==> src/rtl/topk_stream_ctrl_if.sv <==
// topk_stream_ctrl_if: handshake bundle between stream source, query controller and top-K datapath
interface topk_stream_ctrl_if #(parameter int CNT_W = 16);
  logic             start;
  logic [CNT_W-1:0] num_chunks;
  logic             in_valid;
  logic             in_ready;
  logic             sel_i_valid;
  logic             sel_o_valid;
  logic             buf_clr;
  logic             busy;
  logic             done;
  logic             timeout_err;
  logic [CNT_W-1:0] chunk_cnt;
  modport slave (
    input  start, num_chunks, in_valid, sel_o_valid,
    output in_ready, sel_i_valid, buf_clr, busy, done, timeout_err, chunk_cnt
  );
  modport master (
    output start, num_chunks, in_valid, sel_o_valid,
    input  in_ready, sel_i_valid, buf_clr, busy, done, timeout_err, chunk_cnt
  );
endinterface

==> src/rtl/topk_stream_ctrl.sv <==
// topk_stream_ctrl: sequences one top-K query, one chunk in flight through the selector/buffer loop
module topk_stream_ctrl #(
  parameter int CNT_W   = 16,
  parameter int TIMEOUT = 64,
  parameter int TO_W    = 7
) (
  input logic                clk,
  input logic                rst_n,
  topk_stream_ctrl_if.slave  bus
);
  localparam logic [2:0] IDLE = 3'd0, CLEAR = 3'd1, STREAM = 3'd2, WAIT = 3'd3, DONE = 3'd4;
  logic [2:0]       state, state_nxt;
  logic [CNT_W-1:0] total;
  logic [TO_W-1:0]  wd;
  logic             accept, expire;
  assign bus.in_ready    = state == STREAM;
  assign accept          = bus.in_ready & bus.in_valid;
  assign bus.sel_i_valid = accept;
  assign bus.buf_clr     = state == CLEAR;
  assign bus.busy        = state != IDLE;
  assign bus.done        = state == DONE;
  // watchdog reaches TIMEOUT on the edge that ends this WAIT cycle
  assign expire          = wd == TO_W'(TIMEOUT - 1);
  // next state; a merge result arriving on the expiry cycle still counts as a normal finish
  always_comb
    case (state)
      IDLE:    state_nxt = bus.start ? CLEAR : IDLE;
      CLEAR:   state_nxt = total != '0 ? STREAM : DONE;
      STREAM:  state_nxt = accept ? WAIT : STREAM;
      WAIT:    state_nxt = bus.sel_o_valid ? (bus.chunk_cnt == total ? DONE : STREAM) : (expire ? DONE : WAIT);
      default: state_nxt = IDLE;
    endcase
  // state, latched count, chunk counter, watchdog and sticky timeout flag
  always_ff @(posedge clk or negedge rst_n)
    if (!rst_n) begin
      state           <= IDLE;
      total           <= '0;
      wd              <= '0;
      bus.chunk_cnt   <= '0;
      bus.timeout_err <= 1'b0;
    end else begin
      state <= state_nxt;
      if (state == IDLE && bus.start) begin
        total           <= bus.num_chunks;
        bus.chunk_cnt   <= '0;
        bus.timeout_err <= 1'b0;
      end
      if (accept) begin
        bus.chunk_cnt <= bus.chunk_cnt + 1'b1;
        wd            <= '0;
      end
      if (state == WAIT) begin
        wd <= wd + 1'b1;
        if (!bus.sel_o_valid && expire) bus.timeout_err <= 1'b1;
      end
    end
endmodule

==> src/flat_wrapper.sv <==
// flat-port wrapper written by rule: the top's interface ports become plain ports
module topk_stream_ctrl_flat 
#(
  parameter int CNT_W   = 16,
  parameter int TIMEOUT = 64,
  parameter int TO_W    = 7
)
  (clk, rst_n, bus_start, bus_num_chunks, bus_in_valid, bus_sel_o_valid, bus_in_ready, bus_sel_i_valid, bus_buf_clr, bus_busy, bus_done, bus_timeout_err, bus_chunk_cnt);
  topk_stream_ctrl_if #(.CNT_W(CNT_W)) bus_i ();
  input logic clk;
  input logic rst_n;
  input wire logic [$bits(bus_i.start)-1:0] bus_start;
  input wire logic [$bits(bus_i.num_chunks)-1:0] bus_num_chunks;
  input wire logic [$bits(bus_i.in_valid)-1:0] bus_in_valid;
  input wire logic [$bits(bus_i.sel_o_valid)-1:0] bus_sel_o_valid;
  output wire logic [$bits(bus_i.in_ready)-1:0] bus_in_ready;
  output wire logic [$bits(bus_i.sel_i_valid)-1:0] bus_sel_i_valid;
  output wire logic [$bits(bus_i.buf_clr)-1:0] bus_buf_clr;
  output wire logic [$bits(bus_i.busy)-1:0] bus_busy;
  output wire logic [$bits(bus_i.done)-1:0] bus_done;
  output wire logic [$bits(bus_i.timeout_err)-1:0] bus_timeout_err;
  output wire logic [$bits(bus_i.chunk_cnt)-1:0] bus_chunk_cnt;
  assign bus_i.start = bus_start;
  assign bus_i.num_chunks = bus_num_chunks;
  assign bus_i.in_valid = bus_in_valid;
  assign bus_i.sel_o_valid = bus_sel_o_valid;
  assign bus_in_ready = bus_i.in_ready;
  assign bus_sel_i_valid = bus_i.sel_i_valid;
  assign bus_buf_clr = bus_i.buf_clr;
  assign bus_busy = bus_i.busy;
  assign bus_done = bus_i.done;
  assign bus_timeout_err = bus_i.timeout_err;
  assign bus_chunk_cnt = bus_i.chunk_cnt;
  topk_stream_ctrl #(.CNT_W(CNT_W), .TIMEOUT(TIMEOUT), .TO_W(TO_W)) u_core (.clk(clk), .rst_n(rst_n), .bus(bus_i));
endmodule
==> config.mk <==
export PLATFORM = ihp-sg13g2
export DESIGN_NAME = topk_stream_ctrl_flat
export DESIGN_NICKNAME = d
export VERILOG_FILES = /design/src/rtl/topk_stream_ctrl_if.sv /design/src/rtl/topk_stream_ctrl.sv /design/src/flat_wrapper.sv
export SDC_FILE = /design/constraint.sdc
export NUM_CORES = 1
export LEC_CHECK = 0
export ABC_AREA = 1
export BUFFER_PORTS_ARGS = -buffer_cell sg13g2_buf_2
export CAP_MARGIN = 20
export CELL_PAD_IN_SITES_DETAIL_PLACEMENT = 0
export CELL_PAD_IN_SITES_GLOBAL_PLACEMENT = 1
export CORE_ASPECT_RATIO = 0.75
export CORE_MARGIN = 30
export CORE_UTILIZATION = 40
export CTS_CLUSTER_DIAMETER = 30
export DETAILED_ROUTE_END_ITERATION = 8
export PLACE_DENSITY = 0.79
export SYNTH_ARGS = -nofsm -noshare
export SYNTH_HDL_FRONTEND = slang
export SYNTH_SLANG_ARGS = --single-unit
==> constraint.sdc <==
create_clock -name clk -period 1.2 [get_ports clk]
set_input_delay 0.18 -clock clk [delete_from_list [all_inputs] [get_ports clk]]
set_output_delay 0.18 -clock clk [all_outputs]
set_load 0.005 [all_outputs]
Word level (Yosys, flattened, before mapping)
Cells that the tools add are included.
- divide/modulo/power cells: 0
- reduce and logical (&&, ||, !) cells: 8
- multiplexer cells: 14
- multiply operators: 0
- shifts and indexed selects: 0
- magnitude comparators: 0
- add/sub/neg operators: 2
- bitwise gates (word level): 1
- equality and inequality tests: 6
- operators with widths (operator ; number):
    two-way mux 16 bit ; 2
    adder 16 x 1 -> 16 bit, second input constant ; 1
    == test 16 bit ; 1
    nonzero test 16 bit ; 1
    two-way mux 7 bit ; 2
    two-way mux 3 bit ; 4
    case mux 3 bit (4 select lines) ; 1
    adder 7 x 1 -> 7 bit, second input constant ; 1
    == test 7 x 6 -> 1 bit, second input constant ; 1
    == test 3 x 2 -> 1 bit, second input constant ; 2
    two-way mux 1 bit ; 5
    nonzero test 2 bit ; 2
    == test 3 x 1 -> 1 bit, second input constant ; 1
    == test 3 bit, second input constant ; 1
    logical NOT 3 bit ; 1
    nonzero test 3 bit ; 1
    logical AND 1 bit ; 2
    AND 1 bit ; 1
    logical NOT 1 bit ; 1
- memories: 0
- output and inout bits: 22
- RAM bits: 0
- register bits: 43
- word-level logic and storage cells: 36
- bits of input ports: 21
- latch bits: 0
- bits in read-only memories: 0

Depth between registers and ports, before layout
Gate-level depths: netlist of run 1.
- depth after elaboration: 5
- mapped depth: 13
- depth with buffers taken out: 13

Worst setup path after synthesis of run 1
Ideal clock, no wire load.
- kind: reg-to-reg
- start: register u_core.bus.chunk_cnt[0] (netlist name)
- end: register u_core.bus.chunk_cnt[15] (netlist name)
- arrival time: 1195 ps
- path slack: -115 ps
- required time: 1080 ps
- stages on the path, launching flop included: 9
- period minus slack after synthesis: 1315 ps
- library setup time: 120 ps
- path buffers: 0
- path through: dfrbpq_1 nand2_2 nor3_2 nand4_1 nor3_2 nand4_1 nor3_1 nand4_1 nand2_1
- cells in the longest elaborated chain, start to end: 2
- ends and longest elaborated chain (element ; line ; RTL):
    adder 16 x 1 -> 16 bit ; topk_stream_ctrl.sv:49 ; bus.chunk_cnt <= bus.chunk_cnt + 1'b1;
    two-way mux 16 bit ; topk_stream_ctrl.sv:48 ; if (accept) begin
No other way between the ends.
A chain may end at the register's enable or synchronous reset.

Worst setup path in the final report of run 1
- start: register u_core.bus.chunk_cnt[3] (netlist name)
- end: register u_core.bus.chunk_cnt[15] (netlist name)
- cells in the longest elaborated chain, start to end: 2
- ends and longest elaborated chain (element ; line):
    adder 16 x 1 -> 16 bit ; topk_stream_ctrl.sv:49
    two-way mux 16 bit ; topk_stream_ctrl.sv:48
No other way between the ends.

==> flow_metrics.tcl, run 1 <==
set metrics [dict create \
    dpl.hpwl_um 6660 \
    power.density_nw_per_um2 927 \
    worstSetupStartpointType "flip-flop" \
    dp.cells 315 \
    fin_crit_sh_pct 107 \
    worst-endpoint-required_ps 1320 \
    postLayoutCoreUtil_pct 51.7 \
    postCtsHoldBufs 0 \
    finalNetCount 355 \
    setup.worst_path.class "flip-flop to flip-flop" \
    yosys_warnings 1 \
    route.detailed.wl_per_inst_um 24.9 \
    synth.net_count 254 \
    worst_slew_pin_slew_ps 265 \
    setup_viol 6 \
    wire_length_of_the_first_global_routing_pass_um 12800 \
    ys_seq_area_share_pct 54.6 \
    hp-class "input port to flip-flop" \
    top_layer_used "Metal4" \
    wirelength_metal2_um 3980 \
    instances_no_fill 337 \
    clk_latency_ps 230 \
    ctsHtreeMaxLevel 3 \
    grt_setup_unrepaired "yes" \
    cp.buffers_inverters 2 \
    drt_iter0_drc 81 \
    cell_chain_of_the_critical_path "inv_2, nor3_2, nand4_1, nor3_2, nand4_1, buf_2, nor2_2, nand3_1, nand3_1, nand2_1" \
    core_region_area_um2 9380 \
    failing_checks "negative setup slack" \
    detailroute.wirelength.metal3_um 4320 \
    worst_setup_hold_path_clk_slew_ps 50 \
    wl_metal4_um 83 \
    post_drt_via_cell_ratio 5.60 \
    synthesized_flop_and_latch_total 43 \
    peakVddDrop_v 0.00819 \
    max_cap_viol 0 \
    nWellTaps 0 \
    io_port_bufs 42 \
    via_count 1887 \
    timing.critical_path.max_delay_family "simple AND/OR/NAND/NOR gates" \
    crit_path_launch "u_core.bus.chunk_cnt[3]$_DFFE_PN0P_" \
    drc 0 \
    globalRouteTotalUtil_pct 4.59 \
    static_leakage_nw 301 \
    avgSynthCellArea_um2 16.6 \
    place_congestion 0.508 \
    critical_path.reg2reg.startpoint "u_core.bus.chunk_cnt[3]$_DFFE_PN0P_" \
    drv_fanout 0 \
    overflow 0 \
    syn-instance-count 233 \
    cts_num_sinks 43 \
    vertical_extent_of_the_die_um 145 \
    drt_pass1_iterations 4 \
    fill_cells 570 \
    most-common-layout-cells "sg13g2_buf_2, sg13g2_buf_1, sg13g2_dfrbpq_1, sg13g2_inv_1" \
    drt.antenna.violating_nets 0 \
    status "complete, but fails checks" \
    drv_slew 0 \
    critical_path_arrival_ps 1400 \
    grt_max_degree 9 \
    initial_core_util_pct 41.1 \
    final_layout_size_suffix_gt1_share_pct 25.5 \
    die_area_um2 25200 \
    n_antenna_cell 0 \
    fin_ws_ps -80.8 \
    placementRows 22 \
    hold_path.startpoint "bus_num_chunks[1]" \
    cts_buffers 9 \
    area_growth_pct 25.6 \
    critical_path.max_fanout 4 \
    grt_antenna_before_repair 0 \
    tritoncts_clock_tree "built" \
    cts-root-to-sink-buffers 2 \
    slew-limit-headroom_pct 89.4 \
    clockRootBuffer "sg13g2_buf_4" \
    io_pins 43 \
    syn_area_um2 3860 \
    critPathCaptureType "flip-flop" \
    synthDistinctLibCells 23 \
    detail_route.wirelength_um 8380 \
    slowest_delay_ps 200 \
    max_freq_mhz 781 \
    crit_slowest_cell "sg13g2_dfrbpq_1" \
    fin_worst_skew_ps 5.22 \
    finalCriticalPeriod_ps 1280 \
    grt_pass1_vias 2039 \
    finalHoldViolCount 0 \
    synthFlopType "sg13g2_dfrbpq_1" \
    die_width_um 173 \
]
==> cell usage after synthesis, types with 2 or more instances <==
| cell type | n | area, µm² |
|---|---|---|
| sg13g2_nor3_2 | 3 | 49.0 |
| sg13g2_xnor2_1 | 10 | 145 |
| sg13g2_dfrbpq_1 | 43 | 2110 |
| sg13g2_nand3_1 | 8 | 72.6 |
| sg13g2_xor2_1 | 2 | 29.0 |
| sg13g2_nand4_1 | 8 | 87.1 |
| sg13g2_nor4_1 | 5 | 54.4 |
| sg13g2_mux2_1 | 11 | 200 |
| sg13g2_nor3_1 | 10 | 90.7 |
| sg13g2_nor2_1 | 19 | 138 |
| sg13g2_a21oi_1 | 23 | 209 |
| sg13g2_a22oi_1 | 4 | 43.4 |
| sg13g2_buf_1 | 4 | 29.0 |
| sg13g2_inv_1 | 33 | 180 |
| sg13g2_nand2_2 | 2 | 21.8 |
| sg13g2_o21ai_1 | 21 | 191 |
| sg13g2_nand2_1 | 21 | 152 |
==> cells by family (layout without fill, tap and decap cells) <==
| logic type | after synthesis | count (layout) | synth area share [%] |
|---|---|---|---|
| XOR/XNOR | 12 | 12 | 4.52 |
| AND/OR/NAND/NOR | 80 | 80 | 18.3 |
| AO/OA/AOI/OAI | 48 | 48 | 11.5 |
| multiplexers | 11 | 11 | 5.17 |
| flip-flops | 43 | 43 | 54.6 |
| buffers and inverters | 39 | 143 | 5.97 |
==> layout make-up <==
| type | count | area [µm²] | area share, % |
|---|---|---|---|
| clock inverters | 5 | 27.2 | 0.562 |
| inverters | 34 | 191 | 3.93 |
| repair buffers | 95 | 782 | 16.1 |
| multi-input cells | 151 | 1600 | 33.0 |
| clock buffers | 9 | 131 | 2.70 |
| flip-flops and latches | 43 | 2120 | 43.7 |
==> power breakdown <==
part,switching (mW),internal (mW)
Sequential,0.226,2.52
Clock,0.318,0.288
Combinational,0.615,0.523
Total,1.16,3.34
==> layer usage <==
metal / track usage (%) / vias up
Metal1: - / 1022
Metal2: 9.78 / 842
Metal3: 8.64 / 23
Metal4: 0 / 0
Metal5: 0 / -
==> flip-flops by register name, summed over array words and instances, names as in the netlist <==
register and count:
u_core.bus.timeout_err 1, u_core.bus.chunk_cnt 16, u_core.total 16, u_core.wd 7
u_core.state 3
==> stage by stage <==
stage,hold slack [ps],setup TNS (ps),power (mW),setup slack (ps),area (µm²)
after floorplan,261,-219,3.40,-80.6,3860
after global placement,284,0,3.84,7.97,4530
after detailed placement,291,-77.0,3.86,-44.5,4530
after CTS,92.8,-47.2,4.48,-25.2,4740
after global routing,89.6,-1020,4.74,-182,4850
final,107,-343,4.49,-80.8,4850
==> final timing paths <==
path / end / slack [ps] / cells past startpoint
max: u_core.bus.chunk_cnt[15]$_DFFE_PN0P_ / -80 / 10
min reg2reg: u_core.wd[5]$_DFFE_PN0P_ / 300 / 2
min in group asynchronous: u_core.total[9]$_DFFE_PN0P_ / 190 / 1
min: u_core.total[1]$_DFFE_PN0P_ / 110 / 3
max in group asynchronous: u_core.wd[2]$_DFFE_PN0P_ / 710 / 2
max reg2reg: u_core.bus.chunk_cnt[15]$_DFFE_PN0P_ / -80 / 10
==> worst reg2reg max path: stages, from the launching register on <==
cell,delay (ps)
sg13g2_dfrbpq_1,200
sg13g2_inv_2,40
sg13g2_nor3_2,110
sg13g2_nand4_1,160
sg13g2_nor3_2,150
sg13g2_nand4_1,110
sg13g2_buf_2,130
sg13g2_nor2_2,60
sg13g2_nand3_1,110
sg13g2_nand3_1,60
sg13g2_nand2_1,40
==> timing repair <==
item	4_1_cts	5_1_grt
pin swaps	0	9
setup endpoints to repair	4	25
gates resized for setup	5	18
setup buffers	5	6
No activity file was read; power rests on OpenSTA's default activity.
==> inputs of run 2 (changes only) <==
CAP_MARGIN = unset   (was 20)
CORE_MARGIN = 17   (was 30)
CORE_UTILIZATION = 41   (was 40)
CTS_BUF_LIST = sg13g2_buf_4   (was unset)
PLACE_DENSITY = 0.81   (was 0.79)
==> run 2 against run 1 <==
  * The flow still finishes with violations (negative setup slack)
  * Critical path depth stayed put
  * Utilization increased by 4.5 points
  * Clock skew hardly changed
  * Global-route usage up 1.9 points
==> flow_metrics.tcl, run 2 (synthesized netlist as in run 1, its figures left out) <==
set metrics [dict create \
    drt.antenna.violating_nets 0 \
    cell_chain_of_the_critical_path "nand2_2, nor3_2, nand4_1, nor3_2, nand4_1, buf_2, nor2_2, nand3_1, nand3_1, nand2_1" \
    clockRootBuffer "sg13g2_buf_4" \
    drv_fanout 0 \
    critical_path_arrival_ps 1420 \
    totalPowerFinal_mw 4.61 \
    worstSetupPathDepth 10 \
    fill_cells 506 \
    overflow 0 \
    placementRows 21 \
    die_width_um 146 \
    fin_ws_ps -96.0 \
    worst_setup_hold_path_clk_slew_ps 50 \
    via_count 1885 \
    cts-root-to-sink-buffers 2 \
    timing.reg2reg.worst_path_depth 10 \
    status "complete, but fails checks" \
    wire_length_of_the_first_global_routing_pass_um 12500 \
    dpl.hpwl_um 6050 \
    finalNetCount 360 \
    drc 0 \
    hp-class "input port to flip-flop" \
    top_layer_used "Metal4" \
    static_leakage_nw 267 \
    layout.cells.most_common "sg13g2_buf_1" \
    wl_metal4_um 119 \
    drt_pass1_iterations 4 \
    io_port_bufs 42 \
    slew-limit-headroom_pct 90.0 \
    hold-path-cell-count 3 \
    max_cap_viol 0 \
    crit_slowest_cell "sg13g2_dfrbpq_2" \
    setup_viol 5 \
    detailroute.wirelength.metal3_um 3810 \
    failing_checks "negative setup slack" \
    grt_antenna_before_repair 0 \
    cp.buffers_inverters 1 \
    design_area_um2 4960 \
    cts_buffers 9 \
    place_congestion 0.484 \
    io_pins 43 \
    critPathCaptureType "flip-flop" \
    layout_top_registers "u_core.bus.chunk_cnt: 16 flops, u_core.total: 16 flops, u_core.wd: 7 flops" \
    fin_worst_skew_ps 5.08 \
    post_drt_via_cell_ratio 5.51 \
    initial_core_util_pct 43.6 \
    ctsHtreeMaxLevel 3 \
    postCtsHoldBufs 0 \
    cts_num_sinks 43 \
    grt_max_degree 9 \
    grt_pass1_vias 2007 \
    slowest_delay_ps 190 \
    final.hold.worst_slack_ps 111 \
    fin_crit_sh_pct 108 \
    globalRouteTotalUtil_pct 6.53 \
    finalCriticalPeriod_ps 1300 \
    n_antenna_cell 0 \
    post-place-ws_ps -29.1 \
    area_growth_pct 28.7 \
    drt_iter0_drc 80 \
    worst-endpoint-required_ps 1320 \
    wirelength_metal2_um 4010 \
    critical_path.max_fanout 4 \
    finalHoldViolCount 0 \
    placedInstanceArea_um2 4540 \
    detail_route.wirelength_um 7940 \
    tritoncts_clock_tree "built" \
    most-common-layout-cells "sg13g2_buf_1, sg13g2_buf_2, sg13g2_dfrbpq_1, sg13g2_inv_1" \
    peakVddDrop_v 0.00944 \
    worstSetupStartpointType "flip-flop" \
    drv_slew 0 \
    clk_latency_ps 230 \
    die_area_um2 17200 \
    final_layout_size_suffix_gt1_share_pct 26.3 \
    setup.worst_path.class "flip-flop to flip-flop" \
    worst_slew_pin_slew_ps 251 \
    timing.critical_path.max_delay_family "simple AND/OR/NAND/NOR gates" \
    core_region_area_um2 8840 \
    power.density_nw_per_um2 928 \
    nWellTaps 0 \
    vertical_extent_of_the_die_um 118 \
    grt_setup_unrepaired "yes" \
    max_freq_mhz 772 \
    route.detailed.wl_per_inst_um 23.2 \
]
run 2: cell count changes in the layout (fill, tap and decap cells not counted):
cell           change
sg13g2_buf_1       +2
sg13g2_buf_8       +2
sg13g2_inv_1       -2
sg13g2_buf_16      +1
sg13g2_inv_4       +1
sg13g2_inv_8       +1
sg13g2_nor3_1      +1
sg13g2_nor3_2      -1
run 2: layout make-up:
type / count / area [µm²] / share of cell area (%)
flip-flops and latches: 43 / 2120 / 42.6
multi-input cells: 151 / 1590 / 32.1
repair buffers: 100 / 889 / 17.9
inverters: 34 / 209 / 4.20
clock buffers: 9 / 131 / 2.63
clock inverters: 5 / 27.2 / 0.548
run 2: per-layer routing:
layer	track usage [%]	vias to the layer above
Metal4	0	0
Metal1	-	1032
Metal5	0	-
Metal3	11.7	21
Metal2	14.7	832
run 2: path summary, 6_finish.rpt:
path                                                      from                              endpoint  slack [ps]
setup / recovery           u_core.bus.chunk_cnt[1]$_DFFE_PN0P_  u_core.bus.chunk_cnt[15]$_DFFE_PN0P_        -100
hold / removal                               bus_num_chunks[1]           u_core.total[1]$_DFFE_PN0P_         110
setup reg to reg           u_core.bus.chunk_cnt[1]$_DFFE_PN0P_  u_core.bus.chunk_cnt[15]$_DFFE_PN0P_        -100
hold reg to reg                       u_core.wd[5]$_DFFE_PN0P_              u_core.wd[5]$_DFFE_PN0P_         290
max in group asynchronous                                rst_n           u_core.total[3]$_DFFE_PN0P_         650
min in group asynchronous                                rst_n  u_core.bus.chunk_cnt[13]$_DFFE_PN0P_         160
run 2: worst register-to-register path, stage by stage (launching register included):
cell	delay, ps
sg13g2_dfrbpq_2	190
sg13g2_nand2_2	60
sg13g2_nor3_2	110
sg13g2_nand4_1	160
sg13g2_nor3_2	120
sg13g2_nand4_1	120
sg13g2_buf_2	130
sg13g2_nor2_2	70
sg13g2_nand3_1	110
sg13g2_nand3_1	70
sg13g2_nand2_1	50
run 2: repair_timing:
action,4_1_cts,5_1_grt
endpoints found under the hold margin,0,0
endpoints found under the setup margin,6,16
setup buffers,0,13
resized for setup,5,26
pin swaps,1,5
run 2: power breakdown:
part           internal, mW  switching, mW
clock                 0.288          0.338
combinational         0.616          0.633
sequential             2.52          0.208
total                  3.43           1.18
run 2: metrics by stage:
step	std cells	util [%]	setup TNS, ps
after global placement	315	51.3	0
after detailed placement	315	51.3	-63.7
after floorplan	233	-	-219
after CTS	329	53.4	-42.8
final	342	56.2	-262
after global routing	342	56.2	-1170
==> inputs of run 3 (changes only) <==
ABC_AREA = unset   (was 1)
CORE_UTILIZATION = 42   (was 41)
PLACE_DENSITY = 0.8   (was 0.81)
==> run 3 against run 2 <==
  * The flow now finishes without violations
  * Sequential share of layout area is 0.64 points lower
  * Hold slack improved by 23 ps
  * Setup slack improved by 160 ps
  * Total power is 14% higher
  * Final cell count fell by 9.4%
  * Wire length is 3.2% higher
  * Register-to-register slack better by 160 ps
  * Final area is 1.4% higher
  * Synthesized cell count fell by 2.1%
  * Clock-buffer cell count did not move
==> flow_metrics.tcl, run 3 <==
set metrics [dict create \
    placementRows 22 \
    placedInstanceArea_um2 4770 \
    drc 0 \
    max_cap_viol 0 \
    nWellTaps 0 \
    finalCriticalPeriod_ps 1140 \
    final.hold.worst_slack_ps 134 \
    hp-class "input port to flip-flop" \
    crit_path_launch "u_core.bus.chunk_cnt[3]$_DFFE_PN0P_" \
    ctsHtreeMaxLevel 3 \
    worstSetupPathDepth 5 \
    synthDistinctLibCells 28 \
    clockRootBuffer "sg13g2_buf_4" \
    area_growth_pct 19.4 \
    synth.net_count 249 \
    cell_chain_of_the_critical_path "and4_1, nand3_1, buf_1, nor4_1, mux2_1" \
    io_pins 43 \
    syn_area_um2 4210 \
    synthesized_flop_and_latch_total 43 \
    cp.buffers_inverters 1 \
    power.density_nw_per_um2 1050 \
    regToRegSetupSlack_ps 60 \
    detail_route.wirelength_um 8200 \
    finalHoldViolCount 0 \
    finalNetCount 328 \
    peakVddDrop_v 0.0155 \
    syn-instance-count 228 \
    drt_iter0_drc 95 \
    postCtsHoldBufs 0 \
    die_width_um 150 \
    postLayoutCoreUtil_pct 52.5 \
    grt_pass1_vias 1971 \
    critPathCaptureType "flip-flop" \
    timing.reg2reg.worst_path_depth 5 \
    grt_antenna_before_repair 0 \
    setup.worst_path.class "flip-flop to flip-flop" \
    netlist.area_leader.share_pct 50.0 \
    drv_fanout 0 \
    endpoint "u_core.bus.chunk_cnt[13]$_DFFE_PN0P_" \
    yosys_warnings 1 \
    clk_latency_ps 230 \
    critical_path_arrival_ps 1260 \
    critical_path.max_fanout 3 \
    ys_seq_area_share_pct 50.0 \
    n_antenna_cell 0 \
    layout.cells.most_common "sg13g2_buf_2" \
    cts_num_sinks 43 \
    design_area_um2 5030 \
    cts_buffers 9 \
    most-common-layout-cells "sg13g2_buf_2, sg13g2_dfrbpq_1, sg13g2_mux2_1, sg13g2_buf_1, sg13g2_inv_1" \
    dpl.hpwl_um 6420 \
    grt_setup_unrepaired "yes" \
    fin_crit_sh_pct 94.7 \
    wire_length_of_the_first_global_routing_pass_um 12900 \
    drt.antenna.violating_nets 0 \
    die_area_um2 18100 \
    final_layout_size_suffix_gt1_share_pct 23.9 \
    status "finished, final reports clean" \
    dp.cells 292 \
    synth_largest_area_cell "sg13g2_dfrbpq_1" \
    via_count 1897 \
    initial_core_util_pct 44.0 \
    globalRouteTotalUtil_pct 6.46 \
    cts-root-to-sink-buffers 2 \
    slowest_delay_ps 210 \
    tritoncts_clock_tree "built" \
    io_port_bufs 42 \
    slew-limit-headroom_pct 88.4 \
    worst_setup_hold_path_clk_slew_ps 40 \
    max_freq_mhz 880 \
    layout_top_registers "u_core.bus.chunk_cnt: 16 flops, u_core.total: 16 flops, u_core.wd: 7 flops" \
    worst_slew_pin_slew_ps 290 \
    timing.rr.end "u_core.bus.chunk_cnt[13]$_DFFE_PN0P_" \
    grt_max_degree 9 \
    synthFlopType "sg13g2_dfrbpq_1" \
    crit_slowest_cell "sg13g2_nor4_1" \
    worstSetupStartpointType "flip-flop" \
    instances_no_fill 310 \
    vertical_extent_of_the_die_um 121 \
    post_drt_via_cell_ratio 6.12 \
    timing.critical_path.max_delay_family "simple AND/OR/NAND/NOR gates" \
    place_congestion 0.457 \
    drt_pass1_iterations 4 \
    setup_viol 0 \
    static_leakage_nw 310 \
    synth.cells.most_frequent "sg13g2_dfrbpq_1, sg13g2_mux2_1, sg13g2_inv_1, sg13g2_xnor2_1, sg13g2_o21ai_1" \
    critical_path.reg2reg.startpoint "u_core.bus.chunk_cnt[3]$_DFFE_PN0P_" \
    overflow 0 \
    worst-endpoint-required_ps 1320 \
    avgSynthCellArea_um2 18.5 \
    fin_worst_skew_ps 4.05 \
    post_synth_main_area_contributors "sg13g2_dfrbpq_1, sg13g2_mux2_1, sg13g2_xnor2_1" \
    route.detailed.wl_per_inst_um 26.4 \
    core_region_area_um2 9580 \
    top_count_cell_post_synth "sg13g2_dfrbpq_1" \
    drv_slew 0 \
]
==> run 3: cell count changes after synthesis, sizes merged, moves of 7 or more <==
cell	previous run	this run
mux2	11	30
inv	34	17
nand2	23	6
a21oi	23	9
a21o	0	8
nor2	20	12
nor4	5	13
o21ai	21	13
nor3	13	6
==> run 3: how the worst min path moves through the flow <==
stage	startpoint	end	slack, ps	cells after the start
6_report	bus_num_chunks[7]	u_core.total[7]$_DFFE_PN0P_	130	2
5_1_grt	bus_num_chunks[2]	u_core.total[2]$_DFFE_PN0P_	110	2
4_1_cts	bus_num_chunks[14]	u_core.total[14]$_DFFE_PN0P_	130	2
3_5_place_dp	u_core.bus.timeout_err$_DFF_PN0_	u_core.bus.timeout_err$_DFF_PN0_	310	1
3_3_place_gp	u_core.bus.timeout_err$_DFF_PN0_	u_core.bus.timeout_err$_DFF_PN0_	300	1
2_1_floorplan	rst_n	u_core.bus.chunk_cnt[0]$_DFFE_PN0P_	280	0
==> run 3: worst reg2reg max path, delay by kind of cell (launching register included) <==
kind | cells | stage delay [ps]
flip-flops | 1 | 180
buffers and inverters | 1 | 120
multiplexers | 1 | 200
AND/OR/NAND/NOR | 3 | 530
==> run 3: logic make-up after synthesis <==
kind of cell	count (synthesis)	synth area share (%)
XOR/XNOR	18	6.20
AO/OA/AOI/OAI	33	7.92
buffers and inverters	28	4.57
multiplexers	30	12.9
AND/OR/NAND/NOR	76	18.4
flip-flops	43	50.0
==> run 3: final cells by class <==
cell class,instances,area [µm²]
multi-input combinational,157,1950
timing repair buffer,79,709
inverter,17,105
clock buffer,9,131
fill,546,4550
sequential,43,2110
clock inverter,5,27.2
==> run 3: stage by stage <==
| step | setup slack (ps) | setup TNS, ps | power, mW |
|---|---|---|---|
| 2_1_floorplan | 68.2 | 0 | 3.97 |
| 3_3_place_gp | 76.9 | 0 | 4.57 |
| 3_5_place_dp | 26.4 | 0 | 4.60 |
| 4_1_cts | 12.4 | 0 | 5.24 |
| 5_1_grt | -16.4 | -27.6 | 5.59 |
| 6_report | 63.6 | 0 | 5.27 |
==> run 3: power by group <==
part	internal (mW)	switching, mW
clock network	0.288	0.324
registers	2.67	0.318
logic	0.850	0.811
==> run 3: layer usage <==
layer   track usage, %  up-vias  wire [µm]  share of wire, %
Metal1               -     1012          -                 -
Metal2            15.0      866       4260                52
Metal3            11.3       19       3880                47
Metal4               0        0         59              0.72
Metal5               0        -          0                 0
==> run 3: what timing repair did <==
action                                  in CTS  in global routing
setup buffers                                0                  4
endpoints found under the setup margin       1                 11
pin swaps                                    1                  2
gates resized for setup                      4                 10
